The PDK used here is ASAP7 with modified .lib files: the timing, capacitance and power values were changed, while the .lef, .gds and wire RC files are unchanged. All results below are for the modified .lib, and differ from what the original PDK gives.

## src/rtl/msg_write.sv

```systemverilog
// Builds a 10-byte reply frame (header, address, read data, inverted header) from one OPB read
// and streams it into the UART TX FIFO. A read that never gets RDACK yields an error frame.
module msg_write #(
    parameter logic [7:0]  RSP_HEADER  = 8'h5C,
    parameter logic [7:0]  ERR_HEADER  = 8'h5E,
    parameter logic [15:0] ACK_TIMEOUT = 16'd1000
) (
    input  logic        OPB_CLK,
    input  logic        OPB_RST,
    input  logic        OPB_RE,
    input  logic [31:0] OPB_ADDR,
    input  logic        OPB_RDACK,
    input  logic [31:0] OPB_DI,
    output logic        TX_FIFO_WR,
    output logic [7:0]  TX_FIFO_DATA,
    input  logic        TX_FIFO_FULL,
    output logic        BUSY,
    output logic        error_flag
);

    typedef enum logic [2:0] {IDLE, WAIT_ACK, SEND, DONE, ERROR} state_t;

    state_t      state;
    logic [31:0] addr_q;
    logic [31:0] data_q;
    logic [7:0]  hdr_q;
    logic [3:0]  byte_cnt;
    logic [15:0] wait_cnt;
    logic [7:0]  frame_byte;
    logic        send;

    always_comb begin
        frame_byte = 8'h00;
        case (byte_cnt)
            4'd0:    frame_byte = hdr_q;
            4'd1:    frame_byte = addr_q[31:24];
            4'd2:    frame_byte = addr_q[23:16];
            4'd3:    frame_byte = addr_q[15:8];
            4'd4:    frame_byte = addr_q[7:0];
            4'd5:    frame_byte = data_q[31:24];
            4'd6:    frame_byte = data_q[23:16];
            4'd7:    frame_byte = data_q[15:8];
            4'd8:    frame_byte = data_q[7:0];
            4'd9:    frame_byte = ~hdr_q;
            default: frame_byte = 8'h00;
        endcase
    end

    assign send         = (state == SEND);
    assign TX_FIFO_WR   = send && !TX_FIFO_FULL;
    assign TX_FIFO_DATA = send ? frame_byte : 8'h00;
    assign BUSY         = (state != IDLE);

    always_ff @(posedge OPB_CLK or posedge OPB_RST) begin
        if (OPB_RST) begin
            state      <= IDLE;
            addr_q     <= 32'h0;
            data_q     <= 32'h0;
            hdr_q      <= 8'h00;
            byte_cnt   <= 4'd0;
            wait_cnt   <= 16'd0;
            error_flag <= 1'b0;
        end else begin
            // A read strobe arriving while a frame is in flight is dropped and flagged.
            error_flag <= (state != IDLE) && OPB_RE;
            case (state)
                IDLE: begin
                    if (OPB_RE) begin
                        addr_q   <= OPB_ADDR;
                        wait_cnt <= 16'd0;
                        if (OPB_RDACK) begin
                            data_q <= OPB_DI;
                            hdr_q  <= RSP_HEADER;
                            state  <= SEND;
                        end else begin
                            state <= WAIT_ACK;
                        end
                    end
                end
                WAIT_ACK: begin
                    wait_cnt <= wait_cnt + 16'd1;
                    // RDACK wins over a timeout landing in the same cycle.
                    if (OPB_RDACK) begin
                        data_q <= OPB_DI;
                        hdr_q  <= RSP_HEADER;
                        state  <= SEND;
                    end else if (wait_cnt + 16'd1 >= ACK_TIMEOUT) begin
                        data_q     <= 32'h0;
                        hdr_q      <= ERR_HEADER;
                        error_flag <= 1'b1;
                        state      <= ERROR;
                    end
                end
                SEND: begin
                    if (TX_FIFO_WR) begin
                        byte_cnt <= byte_cnt + 4'd1;
                        if (byte_cnt == 4'd9) begin
                            state <= DONE;
                        end
                    end
                end
                DONE: begin
                    byte_cnt <= 4'd0;
                    state    <= IDLE;
                end
                ERROR: begin
                    state <= SEND;
                end
                default: begin
                    state <= IDLE;
                end
            endcase
        end
    end

endmodule
```

## config.mk

```make
export PLATFORM = asap7
export DESIGN_NAME = msg_write
export DESIGN_NICKNAME = d
export VERILOG_FILES = /design/src/rtl/msg_write.sv
export SDC_FILE = /design/constraint.sdc
export NUM_CORES = 1
export LEC_CHECK = 0
export BC_NLDM_LIB_FILES = /design/modified/asap7sc7p5t_AO_RVT_FF_nldm_211120.lib /design/modified/asap7sc7p5t_INVBUF_RVT_FF_nldm_220122.lib /design/modified/asap7sc7p5t_OA_RVT_FF_nldm_211120.lib /design/modified/asap7sc7p5t_SIMPLE_RVT_FF_nldm_211120.lib /design/modified/asap7sc7p5t_SEQ_RVT_FF_nldm_220123.lib
export BUFFER_PORTS_ARGS = -buffer_cell BUFx2_ASAP7_75t_R
export CAP_MARGIN = 0
export CORE_MARGIN = 1
export CORE_UTILIZATION = 50
export CORNER = BC
export CTS_CLUSTER_DIAMETER = 50
export DETAILED_ROUTE_END_ITERATION = 7
export PLACE_DENSITY = 0.84
export SYNTH_ARGS = -nofsm -noshare
export SYNTH_HDL_FRONTEND = slang
export SYNTH_SLANG_ARGS = --single-unit
```

## constraint.sdc

```tcl
# times in ps, capacitances in fF
create_clock -name OPB_CLK -period 300 [get_ports OPB_CLK]
set_input_delay 60 -clock OPB_CLK [delete_from_list [all_inputs] [get_ports OPB_CLK]]
set_output_delay 60 -clock OPB_CLK [all_outputs]
set_load 3 [all_outputs]
```

## asap7_excerpts/config.mk

```make
# From asap7/config.mk (excerpt)
# The design's config.mk overrides what is set with ?=.
export DONT_USE_CELLS          = *x1p*_ASAP7* *xp*_ASAP7*
export DONT_USE_CELLS          += SDF* ICG*
export IO_PLACER_H             ?= M4
export IO_PLACER_V             ?= M5
export MIN_ROUTING_LAYER       ?= M2
export MIN_CLK_ROUTING_LAYER   ?= M4
export MAX_ROUTING_LAYER       ?= M7
```

## asap7_excerpts/tech.lef

```lef
# From asap7/lef/asap7_tech_1x_201209.lef (excerpt)
LAYER M1
  TYPE ROUTING ;
  DIRECTION VERTICAL ;
  PITCH 0.036 ;
  WIDTH 0.018 ;
END M1
LAYER M2
  TYPE ROUTING ;
  DIRECTION HORIZONTAL ;
  WIDTH 0.018 ;
  PITCH 0.045 0.036 ;
END M2
LAYER M3
  TYPE ROUTING ;
  DIRECTION VERTICAL ;
  PITCH 0.036 ;
  WIDTH 0.018 ;
END M3
LAYER M4
  TYPE ROUTING ;
  DIRECTION HORIZONTAL ;
  PITCH 0.048 ;
  WIDTH 0.024 ;
END M4
LAYER M5
  TYPE ROUTING ;
  DIRECTION VERTICAL ;
  PITCH 0.048 ;
  WIDTH 0.024 ;
END M5
LAYER M6
  TYPE ROUTING ;
  DIRECTION HORIZONTAL ;
  PITCH 0.064 ;
  WIDTH 0.032 ;
END M6
LAYER M7
  TYPE ROUTING ;
  DIRECTION VERTICAL ;
  PITCH 0.064 ;
  WIDTH 0.032 ;
  TYPE ROUTING ;
  DIRECTION VERTICAL ;
END M7
# From asap7/lef/asap7sc7p5t_28_R_1x_220121a.lef (excerpt)
SITE asap7sc7p5t
  CLASS CORE ;
  SIZE 0.054 BY 0.270 ;
END asap7sc7p5t
```

## asap7_excerpts/setRC.tcl

```tcl
# From asap7/setRC.tcl (excerpt)
# Resistance in kohm and capacitance in fF, per um of wire. Final timing uses extracted values instead.
set_layer_rc -layer M2 -resistance 4.62311E-02 -capacitance 1.84542E-01
set_layer_rc -layer M3 -resistance 3.63251E-02 -capacitance 1.53955E-01
set_layer_rc -layer M4 -resistance 2.03083E-02 -capacitance 1.89434E-01
set_layer_rc -layer M5 -resistance 1.93005E-02 -capacitance 1.71593E-01
set_layer_rc -layer M6 -resistance 1.18619E-02 -capacitance 1.76146E-01
set_layer_rc -layer M7 -resistance 1.25311E-02 -capacitance 1.47030E-01
set_wire_rc -signal -resistance 3.23151E-02 -capacitance 1.73323E-01
set_wire_rc -clock -resistance 5.13971E-02 -capacitance 1.44549E-01
```

## asap7_excerpts/modified/cells.lib

```liberty
/* Modified .lib (not the original ASAP7 values) */
/* An excerpt, not the whole library; the values are the modified ones that the flow read. It holds,
   for a selection of cell families, the type with the most instances after synthesis of the first
   run. It also covers part of the worst setup path after synthesis of the first run. Delay tables
   are given for some arcs of that path, cut to the rows and columns near its slews and loads. Where
   several tables fit an arc's edges, the slowest sets its delay; tables that set no delay on this
   path are left out. Further tables are examples, with their first few index points only. Units and
   nominal conditions, the same in each file, are given once. Everything else is left out. */
/* /design/modified/asap7sc7p5t_AO_RVT_FF_nldm_211120.lib (modified) */
library (asap7sc7p5t_AO_RVT_FF_nldm_211120) {
  delay_model : table_lookup;
  capacitive_load_unit (1,ff);
  leakage_power_unit : "1pW";
  time_unit : "1ps";
  voltage_unit : "1V";
  nom_voltage : 0.77;
  lu_table_template (delay_template_7x7_x1) {
    variable_1 : input_net_transition;
    variable_2 : total_output_net_capacitance;
  }
  power_lut_template (power_template_7x7_x1) {
    variable_1 : input_transition_time;
    variable_2 : total_output_net_capacitance;
  }
  cell (AO22x2_ASAP7_75t_R) {
    area : 0.1458;
    leakage_power () {
      value : 146.716;
    }
    pin (Y) {
      direction : output;
      function : "(A1 * A2) + (B1 * B2)";
      timing () {
        related_pin : "A1";
        timing_sense : positive_unate;
        timing_type : combinational;
        cell_rise (delay_template_7x7_x1) {
          index_1 ("5, 10");
          index_2 ("1.44, 2.88");
          values ( \
            "17.9202, 20.8053", \
            "18.9746, 21.8422" \
          );
        }
      }
      internal_power () {
        related_pin : "B2";
        when : "(!A1 * !A2 * B1)";
        rise_power (power_template_7x7_x1) {
          index_1 ("5, 10");
          index_2 ("1.44, 2.88");
          values ( \
            "0.261936, 0.273225", \
            "0.25365, 0.264277" \
          );
        }
      }
    }
    pin (A1) {
      direction : input;
      capacitance : 0.526888;
    }
    pin (A2) {
      direction : input;
      capacitance : 0.572648;
    }
    pin (B1) {
      direction : input;
      capacitance : 0.560631;
    }
    pin (B2) {
      direction : input;
      capacitance : 0.596865;
    }
  }
}
/* /design/modified/asap7sc7p5t_INVBUF_RVT_FF_nldm_220122.lib (modified) */
library (asap7sc7p5t_INVBUF_RVT_FF_nldm_211120) {
  lu_table_template (delay_template_7x7_x1) {
    variable_1 : input_net_transition;
    variable_2 : total_output_net_capacitance;
  }
  cell (BUFx2_ASAP7_75t_R) {
    area : 0.0729;
    leakage_power () {
      value : 125.249;
    }
    pin (Y) {
      direction : output;
      function : "A";
      timing () {
        related_pin : "A";
        timing_sense : positive_unate;
        timing_type : combinational;
        cell_fall (delay_template_7x7_x1) {
          index_1 ("5, 10, 20");
          index_2 ("2.88, 5.76");
          values ( \
            "12.9526, 16.1194", \
            "14.3134, 17.456", \
            "16.9149, 20.0597" \
          );
        }
      }
    }
    pin (A) {
      direction : input;
      capacitance : 0.634746;
    }
  }
  cell (INVx1_ASAP7_75t_R) {
    area : 0.04374;
    leakage_power () {
      value : 59.0353;
    }
    pin (Y) {
      direction : output;
      function : "!A";
      timing () {
        related_pin : "A";
        timing_sense : negative_unate;
        timing_type : combinational;
        cell_fall (delay_template_7x7_x1) {
          index_1 ("10, 20, 40, 80");
          index_2 ("1.44, 2.88, 5.76");
          values ( \
            "6.11127, 8.75467, 13.8404", \
            "7.82335, 11.0564, 16.3619", \
            "10.0229, 14.3946, 20.9824", \
            "12.7242, 18.4962, 27.4327" \
          );
        }
      }
    }
    pin (A) {
      direction : input;
      capacitance : 0.55381;
    }
  }
}
/* /design/modified/asap7sc7p5t_OA_RVT_FF_nldm_211120.lib (modified) */
library (asap7sc7p5t_OA_RVT_FF_nldm_211120) {
  lu_table_template (delay_template_7x7_x1) {
    variable_1 : input_net_transition;
    variable_2 : total_output_net_capacitance;
  }
  power_lut_template (power_template_7x7_x1) {
    variable_1 : input_transition_time;
    variable_2 : total_output_net_capacitance;
  }
  cell (OA211x2_ASAP7_75t_R) {
    area : 0.11664;
    pin (Y) {
      direction : output;
      function : "(A1 * B * C) + (A2 * B * C)";
      timing () {
        related_pin : "C";
        timing_sense : positive_unate;
        timing_type : combinational;
        when : "(A1 * A2 * B)";
        cell_fall (delay_template_7x7_x1) {
          index_1 ("5, 10");
          index_2 ("1.44, 2.88");
          values ( \
            "27.958, 30.9495", \
            "29.5307, 32.5359" \
          );
        }
      }
    }
    pin (A1) {
      direction : input;
      capacitance : 0.530343;
    }
    pin (A2) {
      direction : input;
      capacitance : 0.559011;
    }
    pin (B) {
      direction : input;
      capacitance : 0.428277;
    }
    pin (C) {
      direction : input;
      capacitance : 0.438316;
    }
  }
  cell (OA21x2_ASAP7_75t_R) {
    area : 0.10206;
    leakage_power () {
      value : 297.166;
    }
    pin (Y) {
      direction : output;
      function : "(A1 * B) + (A2 * B)";
      internal_power () {
        related_pin : "B";
        when : "(!A1 * A2)";
        rise_power (power_template_7x7_x1) {
          index_1 ("5, 10, 20");
          index_2 ("1.44, 2.88");
          values ( \
            "0.2211, 0.231332", \
            "0.215092, 0.224645", \
            "0.210249, 0.217085" \
          );
        }
      }
    }
    pin (A1) {
      direction : input;
      capacitance : 0.60599;
    }
    pin (A2) {
      direction : input;
      capacitance : 0.63552;
    }
    pin (B) {
      direction : input;
      capacitance : 0.623595;
    }
  }
}
/* /design/modified/asap7sc7p5t_SIMPLE_RVT_FF_nldm_211120.lib (modified) */
library (asap7sc7p5t_SIMPLE_RVT_FF_nldm_250407) {
  lu_table_template (delay_template_7x7) {
    variable_1 : input_net_transition;
    variable_2 : total_output_net_capacitance;
  }
  cell (AND4x1_ASAP7_75t_R) {
    area : 0.10206;
    cell_leakage_power : 73.0188;
    leakage_power () {
      value : 73.0188;
    }
    pin (Y) {
      direction : output;
      function : "(A * B * C * D)";
      timing () {
        related_pin : "B";
        timing_sense : positive_unate;
        timing_type : combinational;
        cell_fall (delay_template_7x7) {
          index_1 ("5, 10");
          index_2 ("0.72, 1.44");
          values ( \
            "9.55939, 11.2354", \
            "11.0158, 12.694" \
          );
        }
      }
    }
    pin (A) {
      direction : input;
      capacitance : 0.749653;
    }
    pin (B) {
      direction : input;
      capacitance : 0.699799;
    }
    pin (C) {
      direction : input;
      capacitance : 0.697807;
    }
    pin (D) {
      direction : input;
      capacitance : 0.718264;
    }
  }
  cell (NAND2x1_ASAP7_75t_R) {
    area : 0.08748;
    cell_leakage_power : 143.855;
    leakage_power () {
      value : 143.855;
    }
    pin (Y) {
      direction : output;
      function : "(!A) + (!B)";
      timing () {
        related_pin : "A";
        timing_sense : negative_unate;
        timing_type : combinational;
        cell_rise (delay_template_7x7) {
          index_1 ("5, 10");
          index_2 ("0.72, 1.44");
          values ( \
            "8.68553, 10.9281", \
            "10.5213, 12.7772" \
          );
        }
      }
    }
    pin (A) {
      direction : input;
      capacitance : 1.29478;
    }
    pin (B) {
      direction : input;
      capacitance : 1.29666;
    }
  }
  cell (NOR2x1_ASAP7_75t_R) {
    area : 0.08748;
    cell_leakage_power : 57.7999;
    leakage_power () {
      value : 57.7999;
    }
    pin (Y) {
      direction : output;
      function : "(!A * !B)";
      timing () {
        related_pin : "B";
        timing_sense : negative_unate;
        timing_type : combinational;
        cell_rise (delay_template_7x7) {
          index_1 ("5, 10");
          index_2 ("2.88, 5.76, 11.52");
          values ( \
            "10.5481, 17.2338, 30.4969", \
            "11.9211, 18.6319, 31.9191" \
          );
        }
      }
    }
    pin (A) {
      direction : input;
      capacitance : 1.03497;
    }
    pin (B) {
      direction : input;
      capacitance : 1.04898;
    }
  }
  cell (OR3x1_ASAP7_75t_R) {
    area : 0.08748;
    cell_leakage_power : 140.517;
    leakage_power () {
      value : 140.517;
    }
    pin (Y) {
      direction : output;
      function : "(A) + (B) + (C)";
    }
    pin (A) {
      direction : input;
      capacitance : 0.53603;
    }
    pin (B) {
      direction : input;
      capacitance : 0.502813;
    }
    pin (C) {
      direction : input;
      capacitance : 0.52994;
    }
  }
  cell (OR4x1_ASAP7_75t_R) {
    area : 0.10206;
    pin (Y) {
      direction : output;
      function : "(A) + (B) + (C) + (D)";
      timing () {
        related_pin : "D";
        timing_sense : positive_unate;
        timing_type : combinational;
        cell_fall (delay_template_7x7) {
          index_1 ("20, 40, 80");
          index_2 ("0.72, 1.44");
          values ( \
            "21.1117, 23.3032", \
            "22.918, 25.1559", \
            "25.5067, 27.8041" \
          );
        }
      }
    }
    pin (A) {
      direction : input;
      capacitance : 0.538683;
    }
    pin (B) {
      direction : input;
      capacitance : 0.503189;
    }
    pin (C) {
      direction : input;
      capacitance : 0.502114;
    }
    pin (D) {
      direction : input;
      capacitance : 0.516963;
    }
  }
  cell (TIEHIx1_ASAP7_75t_R) {
    area : 0.04374;
    cell_leakage_power : 1.51348;
    leakage_power () {
      value : 1.51348;
    }
    pin (H) {
      direction : output;
      function : "1";
    }
  }
  cell (XNOR2x2_ASAP7_75t_R) {
    area : 0.16038;
    cell_leakage_power : 276.313;
    leakage_power () {
      value : 276.313;
    }
    pin (Y) {
      direction : output;
      function : "(A * B) + (!A * !B)";
      timing () {
        related_pin : "A";
        timing_sense : non_unate;
        timing_type : combinational;
        cell_rise (delay_template_7x7) {
          index_1 ("5, 10, 20");
          index_2 ("1.44, 2.88, 5.76");
          values ( \
            "24.4677, 27.1432, 31.9467", \
            "25.831, 28.5129, 33.3116", \
            "28.2172, 30.8957, 35.7068" \
          );
        }
      }
    }
    pin (A) {
      direction : input;
      capacitance : 0.876614;
    }
    pin (B) {
      direction : input;
      capacitance : 0.821615;
    }
  }
}
/* /design/modified/asap7sc7p5t_SEQ_RVT_FF_nldm_220123.lib (modified) */
library (asap7sc7p5t_SEQ_RVT_FF_nldm_220123) {
  lu_table_template (delay_template_7x7) {
    variable_1 : input_net_transition;
    variable_2 : total_output_net_capacitance;
  }
  power_lut_template (passive_power_template_7x1) {
    variable_1 : input_transition_time;
  }
  cell (DFFASRHQNx1_ASAP7_75t_R) {
    area : 0.37908;
    leakage_power () {
      value : 261.219;
    }
    pin (QN) {
      direction : output;
      function : "IQN";
      timing () {
        related_pin : "CLK";
        timing_sense : non_unate;
        timing_type : rising_edge;
        cell_rise (delay_template_7x7) {
          index_1 ("5, 10, 20");
          index_2 ("2.88, 5.76");
          values ( \
            "36.5813, 44.2269", \
            "37.7884, 45.4324", \
            "39.9275, 47.5739" \
          );
        }
      }
    }
    pin (CLK) {
      direction : input;
      capacitance : 0.543404;
      internal_power () {
        when : "(!D * !RESETN * !SETN * !QN)";
        rise_power (passive_power_template_7x1) {
          index_1 ("5, 10, 20");
          values ( \
            "0.32112, 0.316474, 0.311973" \
          );
        }
      }
    }
    pin (D) {
      direction : input;
      capacitance : 0.673303;
    }
    pin (RESETN) {
      direction : input;
      capacitance : 0.867142;
    }
    pin (SETN) {
      direction : input;
      capacitance : 1.25762;
    }
    ff (IQN,IQNN) {
      clear : "!SETN";
      clocked_on : "CLK";
      next_state : "!D";
      preset : "!RESETN";
    }
  }
}
```

(results with the modified .lib)
# Yosys cells after proc, flatten, opt, wreduce, memory -nomap -nowiden
# Cells that the tools add are included.
# totals
elab_cells	68
in_bits	69
out_inout_bits	11
mem_count	0
latchBits	0
ram_bits	0
rom_bits	0
regBits	96
# op_classes
div_mod_pow	0
reduce_logical	13
n_shift	0
eq_ne	18
muxes	26
n_lt_le_gt_ge	1
n_addsub	2
bitwise	1
mul	0
# op_table
cell	count
$mux W32	4
$pmux W8 S10	1
$pmux W32 S2	1
$mux W8	5
$pmux W16 S2	1
$add A16 B1 Y16 const B	1
$eq A4 B3 Y1 const B	4
$ge A16 B10 Y1 const B	1
$mux W16	1
$pmux W8 S2	1
$mux W3	5
$pmux W3 S4	1
$eq A4 B2 Y1 const B	2
$eq A4 B4 Y1 const B	2
$not A8 Y8	1
$pmux W4 S2	1
$reduce_and A4 Y1	2
$eq A3 B2 Y1 const B	2
$ne A2 B2 Y1 const B	3
$reduce_and A2 Y1	3
$add A4 B1 Y4 const B	1
$eq A4 B1 Y1 const B	1
$logic_not A4 Y1	1
$mux W4	1
11 further kinds	15

# Logic depth before layout (Yosys ltp)
# Gate-level depths: netlist of the first run.
# logic_depth
depth_word	5
ltp_mapped	9
ltp_nobuf	6

# Worst setup path before layout of the first run
# OpenSTA, ideal clock, no wires.
# synth_path
path_kind	register -> output
from	register byte_cnt[3]
to	output port TX_FIFO_DATA[4]
setup_slack_ps	79.1
n_path_buf	1
t_required_ps	240.0
arrival_ps	160.9
stages_incl_launch_ff	8
cell_sequence	DFFASRHQNx1 INVx1 OR4x1 BUFx2 OA22x2 OA211x2 AND4x1 NOR2x1
# synth_between
elab_chain_len	3
word_cells_on_any_way	12
cone_classes	eq/ne (9); mux (2); reduce/logical (1)
# synth_rtl
element	line_no	text
from (decl)	27	logic [3:0] byte_cnt;
from (signal assigned)	96	byte_cnt <= byte_cnt + 4'd1;
$eq A4 B4 Y1, or another cell as far along	34	case (byte_cnt)
$pmux W8 S10 *	34	
$mux W8 *	51	assign TX_FIFO_DATA = send ? frame_byte : 8'h00;
to (decl)	15	output logic [7:0] TX_FIFO_DATA,
# Mark *: on every way between the ends. The rest lies on a longest branch, timed or not.

# Worst setup path in the final report of the first run
# layout_path
from	register byte_cnt[0]
to	output port TX_FIFO_DATA[5]
# The elaborated chain is that of the path after synthesis.

# Use of the excerpt's cells after synthesis of the first run
# synth_cells_by_type
cell	count	area_um2
DFFASRHQNx1	90	34.117
OA21x2	54	5.511
INVx1	49	2.143
NAND2x1	44	3.849
AO22x2	29	4.228
BUFx2	24	1.750
NOR2x1	19	1.662
OR3x1	16	1.400
OR4x1	7	0.714
AND4x1	6	0.612
OA211x2	2	0.233
XNOR2x2	1	0.160
TIEHIx1	1	0.044
other types (20)	104	12.131
all cells	446	68.555

# Slew, load and delay along the worst setup path after synthesis of the first run
# OpenSTA, ideal clock, no wires.
# synth_launch
path_kind	register -> output
launch_clock_arrival_ps	0.0
# synth_path_arcs
cell	arc	edge_in_out	in_slew_ps	fanout	load_fF	cell_delay_ps	t_out_ps
DFFASRHQNx1	CLK -> QN	rise -> rise	0.0	6	4.47	39.6	39.6
INVx1	A -> Y	rise -> fall	28.8	7	4.44	15.7	55.3
OR4x1	D -> Y	fall -> fall	20.9	1	0.63	20.9	76.2
BUFx2	A -> Y	fall -> fall	7.2	8	5.19	16.1	92.3
OA22x2	A2 -> Y	fall -> fall	13.2	1	0.43	18.7	111.0
OA211x2	C -> Y	fall -> fall	6.5	1	0.69	26.9	137.9
AND4x1	B -> Y	fall -> fall	9.6	1	1.05	11.7	149.5
NOR2x1	B -> Y	fall -> rise	6.9	1	3.00	11.3	160.9
# synth_path_end
arrival_ps	160.9
t_required_ps	240.0
setup_slack_ps	79.1

(results with the modified .lib)
==> results of run 1 <==
-- final cells by class --
class                   count  area [µm²]
clock buffers               9       0.919
clock inverters             7       0.729
fillers                   699        54.5
inverters                  49        2.16
multi-input cells         277        30.0
flip-flops and latches     90        34.1
well taps                  86        2.51
tie cells                  90        3.94
repair buffers             85        6.52
-- sequential cells by signal, indices dropped and copies added (netlist names) --
register    count
wait_cnt       16
data_q         32
state           3
addr_q         32
byte_cnt        4
error_flag      1
hdr_q           2
-- per-layer routing --
metal	wire length, µm	up-vias
M4	179	58
M6	0	0
M5	52	0
M1	-	1781
M2	487	2742
M3	721	363
M7	0	-
-- where the power goes --
group	internal [µW]	switching, µW
Combinational	578	508
Sequential	653	155
Clock	104	162
-- worst min path at each step --
| stage | depth (start not counted) | startpoint | end |
|---|---|---|---|
| floorplan | 1 | hdr_q[4]$_DFFE_PP0P_ | hdr_q[4]$_DFFE_PP0P_ |
| global placement | 1 | hdr_q[4]$_DFFE_PP0P_ | hdr_q[4]$_DFFE_PP0P_ |
| detailed placement | 1 | hdr_q[4]$_DFFE_PP0P_ | hdr_q[4]$_DFFE_PP0P_ |
| CTS | 2 | OPB_DI[13] | data_q[13]$_DFFE_PP0P_ |
| global route | 2 | OPB_DI[17] | data_q[17]$_DFFE_PP0P_ |
| finish | 2 | OPB_DI[13] | data_q[13]$_DFFE_PP0P_ |
-- cells in the mapped netlist --
cell and number:
AO21x1 22, BUFx2 24, OA211x2 2, AO22x2 29, OAI22x1 2, DFFASRHQNx1 90, NAND2x1 44, AND3x1 6
OA22x2 20, AO21x2 1, OA222x2 5, BUFx6f 1, XNOR2x2 1, XOR2x2 1, BUFx3 4, INVx1 49
OR2x2 9, OAI21x1 11, AOI221x1 2, OR4x1 7, OA21x2 54, OR3x1 16, OR5x1 1, TIEHIx1 1
AND4x1 6, AOI22x1 1, AOI21x1 7, NOR2x1 19, AO32x1 2, OA33x2 1, AND2x2 4, NOR3x1 1
AO22x1 3
-- per-stage QoR --
step | utilization | std cells
after global routing | 0.597 | 693
after global placement | 0.583 | 675
after CTS | 0.596 | 691
after detailed placement | 0.583 | 675
after floorplan | - | 535
final | 0.597 | 693
-- repair_timing --
action,CTS,global route
setup buffers,0,2
setup endpoints to repair,0,2
hold buffers,0,0
-- cells by family (layout without fill, tap and decap cells) --
family                 after synthesis  count (layout)
AO/OA/AOI/OAI                      162             162
AND/OR/NAND/NOR                    113             113
flip-flops                          90              90
buffers and inverters               78             150
XOR/XNOR                             2               2
other                                1              90
-- worst register-to-register path: stages (launching register included) --
cell and delay (ps):
DFFASRHQNx1 48, OR5x1 43, OR3x1 34, OR3x1 21, AOI221x1 19, AO21x2 56, AO22x2 32
-- layout by cell type, fill, tap and decap left out, types with 2 or more instances in the layout --
cell type / netlist / routed
OR2x2: 9 / 9
AO32x1: 2 / 2
OR3x1: 16 / 16
OA21x2: 54 / 54
INVx1: 49 / 49
AOI221x1: 2 / 2
DFFASRHQNx1: 90 / 90
NAND2x1: 44 / 44
BUFx2: 24 / 79
AND4x1: 6 / 6
TIEHIx1: 1 / 90
OA211x2: 2 / 2
AO22x1: 3 / 3
AO21x1: 22 / 22
OA222x2: 5 / 5
BUFx6f: 1 / 4
BUFx4: 0 / 9
AO22x2: 29 / 29
BUFx3: 4 / 2
OAI21x1: 11 / 11
OAI22x1: 2 / 2
OA22x2: 20 / 20
OR4x1: 7 / 7
INVx2: 0 / 4
AND2x2: 4 / 4
AND3x1: 6 / 6
AOI21x1: 7 / 7
NOR2x1: 19 / 19
==> results_dict.tcl, run 1 <==
set metrics [dict create \
    ys_seq_area_frac 0.498 \
    fmax_mhz 3440 \
    synthCells 446 \
    use_m3 0.185 \
    drt_first_iter_violations 108 \
    rows 43 \
    grt_util_m2 0.217 \
    grt_max_degree 48 \
    max_slew_margin 0.567 \
    routed_wl_mm 1.44 \
    io_pins 80 \
    fin_area_um2 80.9 \
    dr.pass1.iters 4 \
    startpoint "byte_cnt[0]$_DFFE_PP0P_" \
    yosysTopAreaCell "DFFASRHQNx1" \
    gp_congestion 0.581 \
    rrSetupSlack_ps 34 \
    cpMaxStageDelayCell "DFFASRHQNx1" \
    die_h_um 13.7 \
    ys_top_cells_by_area "DFFASRHQNx1 50%, OA21x2 8.0%, AO22x2 6.2%" \
    overflow 0 \
    grt_first_pass_wirelength_mm 2.25 \
    layout-drive-gt1-share 0.376 \
    setup_violations 0 \
    avgSynthCellArea_um2 0.154 \
    reg2reg_from "wait_cnt[0]$_DFFE_PP0P_" \
    cts_tree "done" \
    drc_errors 0 \
    hold_slack_ps 32.3 \
    cts-resized-gates 0 \
    avgViaCountPerCell 7.13 \
    clkLatencyLatePin_ps 41 \
    first_global_vias 4399 \
    wl_per_cell_um 2.08 \
    place_area_um2 79.0 \
    dpl.hpwl_mm 1.06 \
    ant_nets 0 \
    dieWidth_um 13.7 \
    cts_inserted_buffers 9 \
    m4_usage 0.0275 \
    worstMarginPinSlew_ps 139 \
    cap_violations 0 \
    cp_max_fo 11 \
    grtUsageTotal 0.0938 \
    crit_family "simple AND/OR/NAND/NOR gates" \
    cts_max_path_buffers 2 \
    path_cells "INVx1 > OR4x1 > OA22x2 > OA211x2 > AND3x1 > NOR2x1 > BUFx2" \
    clk_pin_slew_worst_paths_ps 19 \
    max_stage_delay_ps 51 \
    crit_type "flip-flop to primary output" \
    synth-adder-area-share 0 \
    insertedDiodeCount 0 \
    total_power_uw 2160 \
    yosys.area_share.simple 0.148 \
    syn_area_um2 68.6 \
    p_leak_uw 0.0615 \
    peakVddDrop_mv 6.66 \
    gr-max-usage-layer "M2" \
    final_max_slew_viol_count 0 \
    synth_comb_area_leader "compound AO/OA/AOI/OAI gates" \
    post-route-period-util 0.969 \
    hold_path_class "primary input to flip-flop" \
    fin_skew_ps 3.55 \
    critPathArrivalTime_ps 231 \
    cts_root_buffer "BUFx4" \
    status "completed" \
    cp.required_ps 240 \
    worstPathBufferInverterCount 2 \
    endpoint "TX_FIFO_DATA[5]" \
    synthXorXnorAreaFrac 0.00468 \
    htree_levels 3 \
    cts_sinks 90 \
    initial_utilization 0.506 \
    cp.depth 7 \
    crit_path_start_kind "flip-flop" \
    regToRegEndpoint "data_q[20]$_DFFE_PP0P_" \
    finalHoldViolCount 0 \
    pre_cts_slack_ps 40.7 \
    ys_ff_latch 90 \
    yosysUniqueCellTypes 33 \
    yosysTopAreaCellShare 0.498 \
    reg2reg_depth 6 \
    syn2layout_area_growth_pct 18.0 \
    ys.warnings.count 1 \
    cp-end-kind "primary output" \
    vias 4944 \
    power_density_mw_per_mm2 26700 \
    fin_setup_tns_ps 0 \
    place.port_buffers 79 \
    core_um2 135 \
    die_area_um2 188 \
    rsz0062_at_grt "no" \
    fin_ws_ps 9.42 \
    period_minus_slack_ps 291 \
    synth-compound-area-share 0.285 \
    nets 671 \
]
Note: power is estimated with default switching activity, not from simulation.
==> run 2: changes to the inputs <==
CORE_MARGIN = 2   (was 1)
MAX_ROUTING_LAYER = M5   (was not set)
(results with the modified .lib)
==> results_dict.tcl, run 2 (synthesis results as in run 1) <==
set metrics [dict create \
    layout_common_cells "90 x DFFASRHQNx1, 90 x TIEHIx1, 79 x BUFx2, 54 x OA21x2, 49 x INVx1" \
    drc_errors 0 \
    status "completed" \
    rows 42 \
    fin_ws_ps 8.95 \
    avgViaCountPerCell 7.05 \
    cp-end-kind "primary output" \
    cp.required_ps 240 \
    reg.largest.list "addr_q (32), data_q (32), wait_cnt (16)" \
    dieWidth_um 15.7 \
    htree_levels 3 \
    fin_setup_tns_ps 0 \
    crit_type "flip-flop to primary output" \
    pwr-share-seq 0.380 \
    seqCellArea_um2 34.1 \
    clkLatencyLatePin_ps 41 \
    post-route-period-util 0.970 \
    initial_utilization 0.521 \
    m2_length_um 507 \
    syn2layout_area_growth_pct 17.5 \
    power_density_mw_per_mm2 26600 \
    cts_sinks 90 \
    worstMarginPinSlew_ps 106 \
    peakVddDrop_mv 5.68 \
    pwr-share-clk 0.126 \
    intPower_uw 1320 \
    die_area_um2 247 \
    wl_m4_um 211 \
    switching_share 0.384 \
    final_max_slew_viol_count 0 \
    place.port_buffers 79 \
    dpl.hpwl_mm 1.13 \
    grtUsageTotal 0.0978 \
    hold_path_class "primary input to async pin" \
    wl_m3_um 708 \
    setup_violations 0 \
    layout-drive-gt1-share 0.374 \
    rsz0062_at_grt "no" \
    fin_skew_ps 2.79 \
    cp_max_fo 8 \
    netSwitchingPower_uw 823 \
    cts_root_buffer "BUFx4" \
    dr.pass1.iters 2 \
    period_minus_slack_ps 291 \
    cts_max_path_buffers 2 \
    core_um2 132 \
    total_power_uw 2150 \
    cts_tree "done" \
    io_pins 80 \
    drt_first_iter_violations 148 \
    die_h_um 15.7 \
    crit_path_start_kind "flip-flop" \
    finalHoldViolCount 0 \
    fillCellCount 655 \
    critPathArrivalTime_ps 231 \
    gp_congestion 0.667 \
    finish.utilization 0.612 \
    wl_per_cell_um 2.19 \
    grt_first_pass_wirelength_mm 2.37 \
    nets 669 \
    holdBufCountCts 0 \
    insertedDiodeCount 0 \
    cts_inserted_buffers 9 \
    vias 4857 \
    overflow 0 \
    p_comb_frac 0.495 \
    clk_pin_slew_worst_paths_ps 19 \
    grt_max_degree 61 \
    cap_violations 0 \
    ant_nets 0 \
    routed_wl_mm 1.51 \
    first_global_vias 4472 \
    max_slew_margin 0.669 \
    fmax_mhz 3440 \
    multi_input_area_um2 30.0 \
    hold_slack_ps 32.3 \
    pre_cts_slack_ps 40.2 \
    p_leak_uw 0.0610 \
]
-- run 2: critical path, cell delays in order (launching register included) --
cell and delay [ps]:
DFFASRHQNx1 52, NAND2x1 24, OR3x1 23, OA222x2 29
AND4x1 20, OA21x2 17, NOR2x1 6, BUFx2 15
-- run 2: final timing paths --
check | slack, ps | start | cells past startpoint | endpoint
worst max-delay path | 9 | byte_cnt[2]$_DFFE_PP0P_ | 7 | TX_FIFO_DATA[6]
worst min-delay path | 32 | OPB_RST | 2 | data_q[26]$_DFFE_PP0P_
worst max register to register | 31 | wait_cnt[0]$_DFFE_PP0P_ | 6 | data_q[6]$_DFFE_PP0P_
worst min register to register | 34 | hdr_q[4]$_DFFE_PP0P_ | 1 | hdr_q[4]$_DFFE_PP0P_
max in group asynchronous | 188 | OPB_RST | 3 | wait_cnt[13]$_DFFE_PP0P_
min in group OPB_CLK | 33 | OPB_DI[11] | 2 | data_q[11]$_DFFE_PP0P_
-- run 2: power groups by stage --
| stage | logic [µW] | registers [µW] | clock network (µW) |
|---|---|---|---|
| 3_5_place_dp | 1050 | 824 | 0 |
| 6_report | 1060 | 815 | 270 |
| 5_1_grt | 1100 | 824 | 285 |
| 2_1_floorplan | 951 | 783 | 0 |
| 4_1_cts | 1050 | 814 | 272 |
| 3_3_place_gp | 1040 | 819 | 0 |
-- run 2: final cells by class --
cell class / count / share of cell area
flip-flops and latches: 90 / 0.424
multi-input cells: 277 / 0.373
well taps: 84 / 0.0304
inverters: 49 / 0.0268
clock inverters: 7 / 0.00905
clock buffers: 9 / 0.0114
tie cells: 90 / 0.0489
repair buffers: 83 / 0.0773
-- run 2: routing by layer --
layer / part of all wire / vias to the layer above / global-route usage
M1: - / 1777 / -
M2: 0.34 / 2632 / 0.165
M3: 0.47 / 388 / 0.141
M4: 0.14 / 60 / 0.0297
M5: 0.055 / 0 / 0.0345
M6: 0 / 0 / -
M7: 0 / - / -
-- run 2: stage by stage --
stage | area [µm²] | cells
3_3_place_gp | 78.8 | 672
6_report | 80.5 | 689
2_1_floorplan | 72.4 | 535
3_5_place_dp | 78.8 | 672
5_1_grt | 80.5 | 689
4_1_cts | 80.5 | 688
-- run 2: timing repair --
action / in CTS / in global routing
endpoints found under the setup margin: 0 / 1
setup buffers: 0 / 1
gates resized for setup: 0 / 0
==> run 3: changes to the inputs <==
CORE_MARGIN = 1.5   (was 2)
(results with the modified .lib)
==> results_dict.tcl, run 3 (synthesis results as in run 1) <==
set metrics [dict create \
    status "completed" \
    worstPathBufferInverterCount 2 \
    final_max_slew_viol_count 0 \
    die_h_um 14.7 \
    power_density_mw_per_mm2 26700 \
    wl_per_cell_um 2.13 \
    cts-resized-gates 0 \
    layout_common_cells "90 x DFFASRHQNx1, 90 x TIEHIx1, 79 x BUFx2, 54 x OA21x2, 48 x INVx1" \
    crit_family "simple AND/OR/NAND/NOR gates" \
    setup_violations 0 \
    htree_levels 3 \
    cp.required_ps 240 \
    worstMarginPinSlew_ps 193 \
    crit_path_start_kind "flip-flop" \
    peakVddDrop_mv 6.07 \
    nets 669 \
    drc_errors 0 \
    avgViaCountPerCell 7.14 \
    reg2reg_from "wait_cnt[0]$_DFFE_PP0P_" \
    grtUsageTotal 0.109 \
    cts_tree "done" \
    routed_wl_mm 1.47 \
    dpl.hpwl_mm 1.07 \
    core_um2 132 \
    hold_path_class "primary input to async pin" \
    clk_pin_slew_worst_paths_ps 19 \
    gp_congestion 0.623 \
    period_minus_slack_ps 292 \
    cp-end-kind "primary output" \
    place.port_buffers 79 \
    pre_cts_slack_ps 42.0 \
    post-route-period-util 0.974 \
    cap_violations 0 \
    regToRegEndpoint "data_q[29]$_DFFE_PP0P_" \
    vias 4912 \
    insertedDiodeCount 0 \
    cpMaxStageDelayCell "DFFASRHQNx1" \
    p_leak_uw 0.0615 \
    cts_sinks 90 \
    clkLatencyLatePin_ps 41 \
    cts_max_path_buffers 2 \
    fin_skew_ps 3.35 \
    fmax_mhz 3420 \
    fin_setup_tns_ps 0 \
    dieWidth_um 14.7 \
    io_pins 80 \
    die_area_um2 216 \
    grt_first_pass_wirelength_mm 2.29 \
    rows 42 \
    dr.pass1.iters 4 \
    reg.largest.list "addr_q (32), data_q (32), wait_cnt (16)" \
    reg2reg_depth 6 \
    critPathArrivalTime_ps 232 \
    rrSetupSlack_ps 33 \
    ant_nets 0 \
    initial_utilization 0.518 \
    cp_max_fo 11 \
    fillCellCount 670 \
    syn2layout_area_growth_pct 18.1 \
    cp.depth 7 \
    fin_ws_ps 7.92 \
    cts_inserted_buffers 9 \
    layout-drive-gt1-share 0.374 \
    path_cells "INVx1 > OR4x1 > OA22x2 > OA211x2 > AND3x1 > NOR2x1 > BUFx2" \
    max_slew_margin 0.396 \
    crit_type "flip-flop to primary output" \
    startpoint "byte_cnt[0]$_DFFE_PP0P_" \
    cts_root_buffer "BUFx4" \
    overflow 0 \
    grt_max_degree 91 \
    endpoint "TX_FIFO_DATA[5]" \
    max_stage_delay_ps 51 \
    drt_first_iter_violations 157 \
    first_global_vias 4582 \
    total_power_uw 2160 \
    rsz0062_at_grt "no" \
    finalHoldViolCount 0 \
]
-- run 3: cell types whose count changed in the layout (fill, tap and decap cells not counted) --
cell          delta
BUFx3            -2
BUFx6f           +2
CKINVDCx5p33     -1
CKINVDCx6p67     +1
CKINVDCx8        +1
INVx1            -1
INVx2            -1
INVx3            -1
INVx5            +1
-- run 3: cell type report --
cell class / instances / area, µm² / area share
tie: 90 / 3.94 / 0.0486
tap: 84 / 2.45 / 0.0303
clock inverter: 6 / 1.01 / 0.0124
clock buffer: 9 / 0.919 / 0.0113
sequential: 90 / 34.1 / 0.422
multi-input combinational: 277 / 30.0 / 0.371
timing repair buffer: 83 / 6.34 / 0.0784
inverter: 49 / 2.16 / 0.0267
-- run 3: worst min path at each step --
stage | startpoint | to | slack, ps | cells after the start
6_report | OPB_RST | data_q[20]$_DFFE_PP0P_ | 28 | 3
5_1_grt | OPB_DI[22] | data_q[22]$_DFFE_PP0P_ | 29 | 2
4_1_cts | OPB_DI[20] | data_q[20]$_DFFE_PP0P_ | 30 | 2
3_5_place_dp | hdr_q[4]$_DFFE_PP0P_ | hdr_q[4]$_DFFE_PP0P_ | 34 | 1
3_3_place_gp | hdr_q[4]$_DFFE_PP0P_ | hdr_q[4]$_DFFE_PP0P_ | 34 | 1
2_1_floorplan | hdr_q[4]$_DFFE_PP0P_ | hdr_q[4]$_DFFE_PP0P_ | 32 | 1
-- run 3: worst register-to-register path: stages (launching register included) --
cell and delay, ps:
DFFASRHQNx1 48, OR5x1 43, OR3x1 34, OR3x1 21, AOI221x1 19, AO21x2 53
AO22x1 38
-- run 3: per-stage QoR --
stage / hold slack [ps] / instance area, µm² / utilization / cells
final: 28.4 / 80.9 / 0.612 / 688
after global routing: 28.7 / 80.9 / 0.612 / 688
after CTS: 30.5 / 80.8 / 0.611 / 687
after detailed placement: 33.9 / 78.9 / 0.596 / 672
after global placement: 33.5 / 78.9 / 0.596 / 672
after floorplan: 32.4 / 72.4 / - / 535
-- run 3: where the power goes --
group | switching (µW) | internal, µW | leakage [µW]
clock network | 171 | 110 | 0.00189
registers | 152 | 653 | 0.0142
logic | 507 | 571 | 0.0454
-- run 3: per-layer routing --
layer / global-route usage / wire [µm]
M6: - / 0
M3: 0.156 / 692
M4: 0.0215 / 165
M7: - / 0
M5: 0.0357 / 73
M2: 0.200 / 533
-- run 3: what timing repair did --
| action | in CTS | in global routing |
|---|---|---|
| hold buffers | 0 | 0 |
| endpoints found under the hold margin | 0 | 0 |
| setup buffers | 0 | 1 |
| setup endpoints to repair | 0 | 2 |
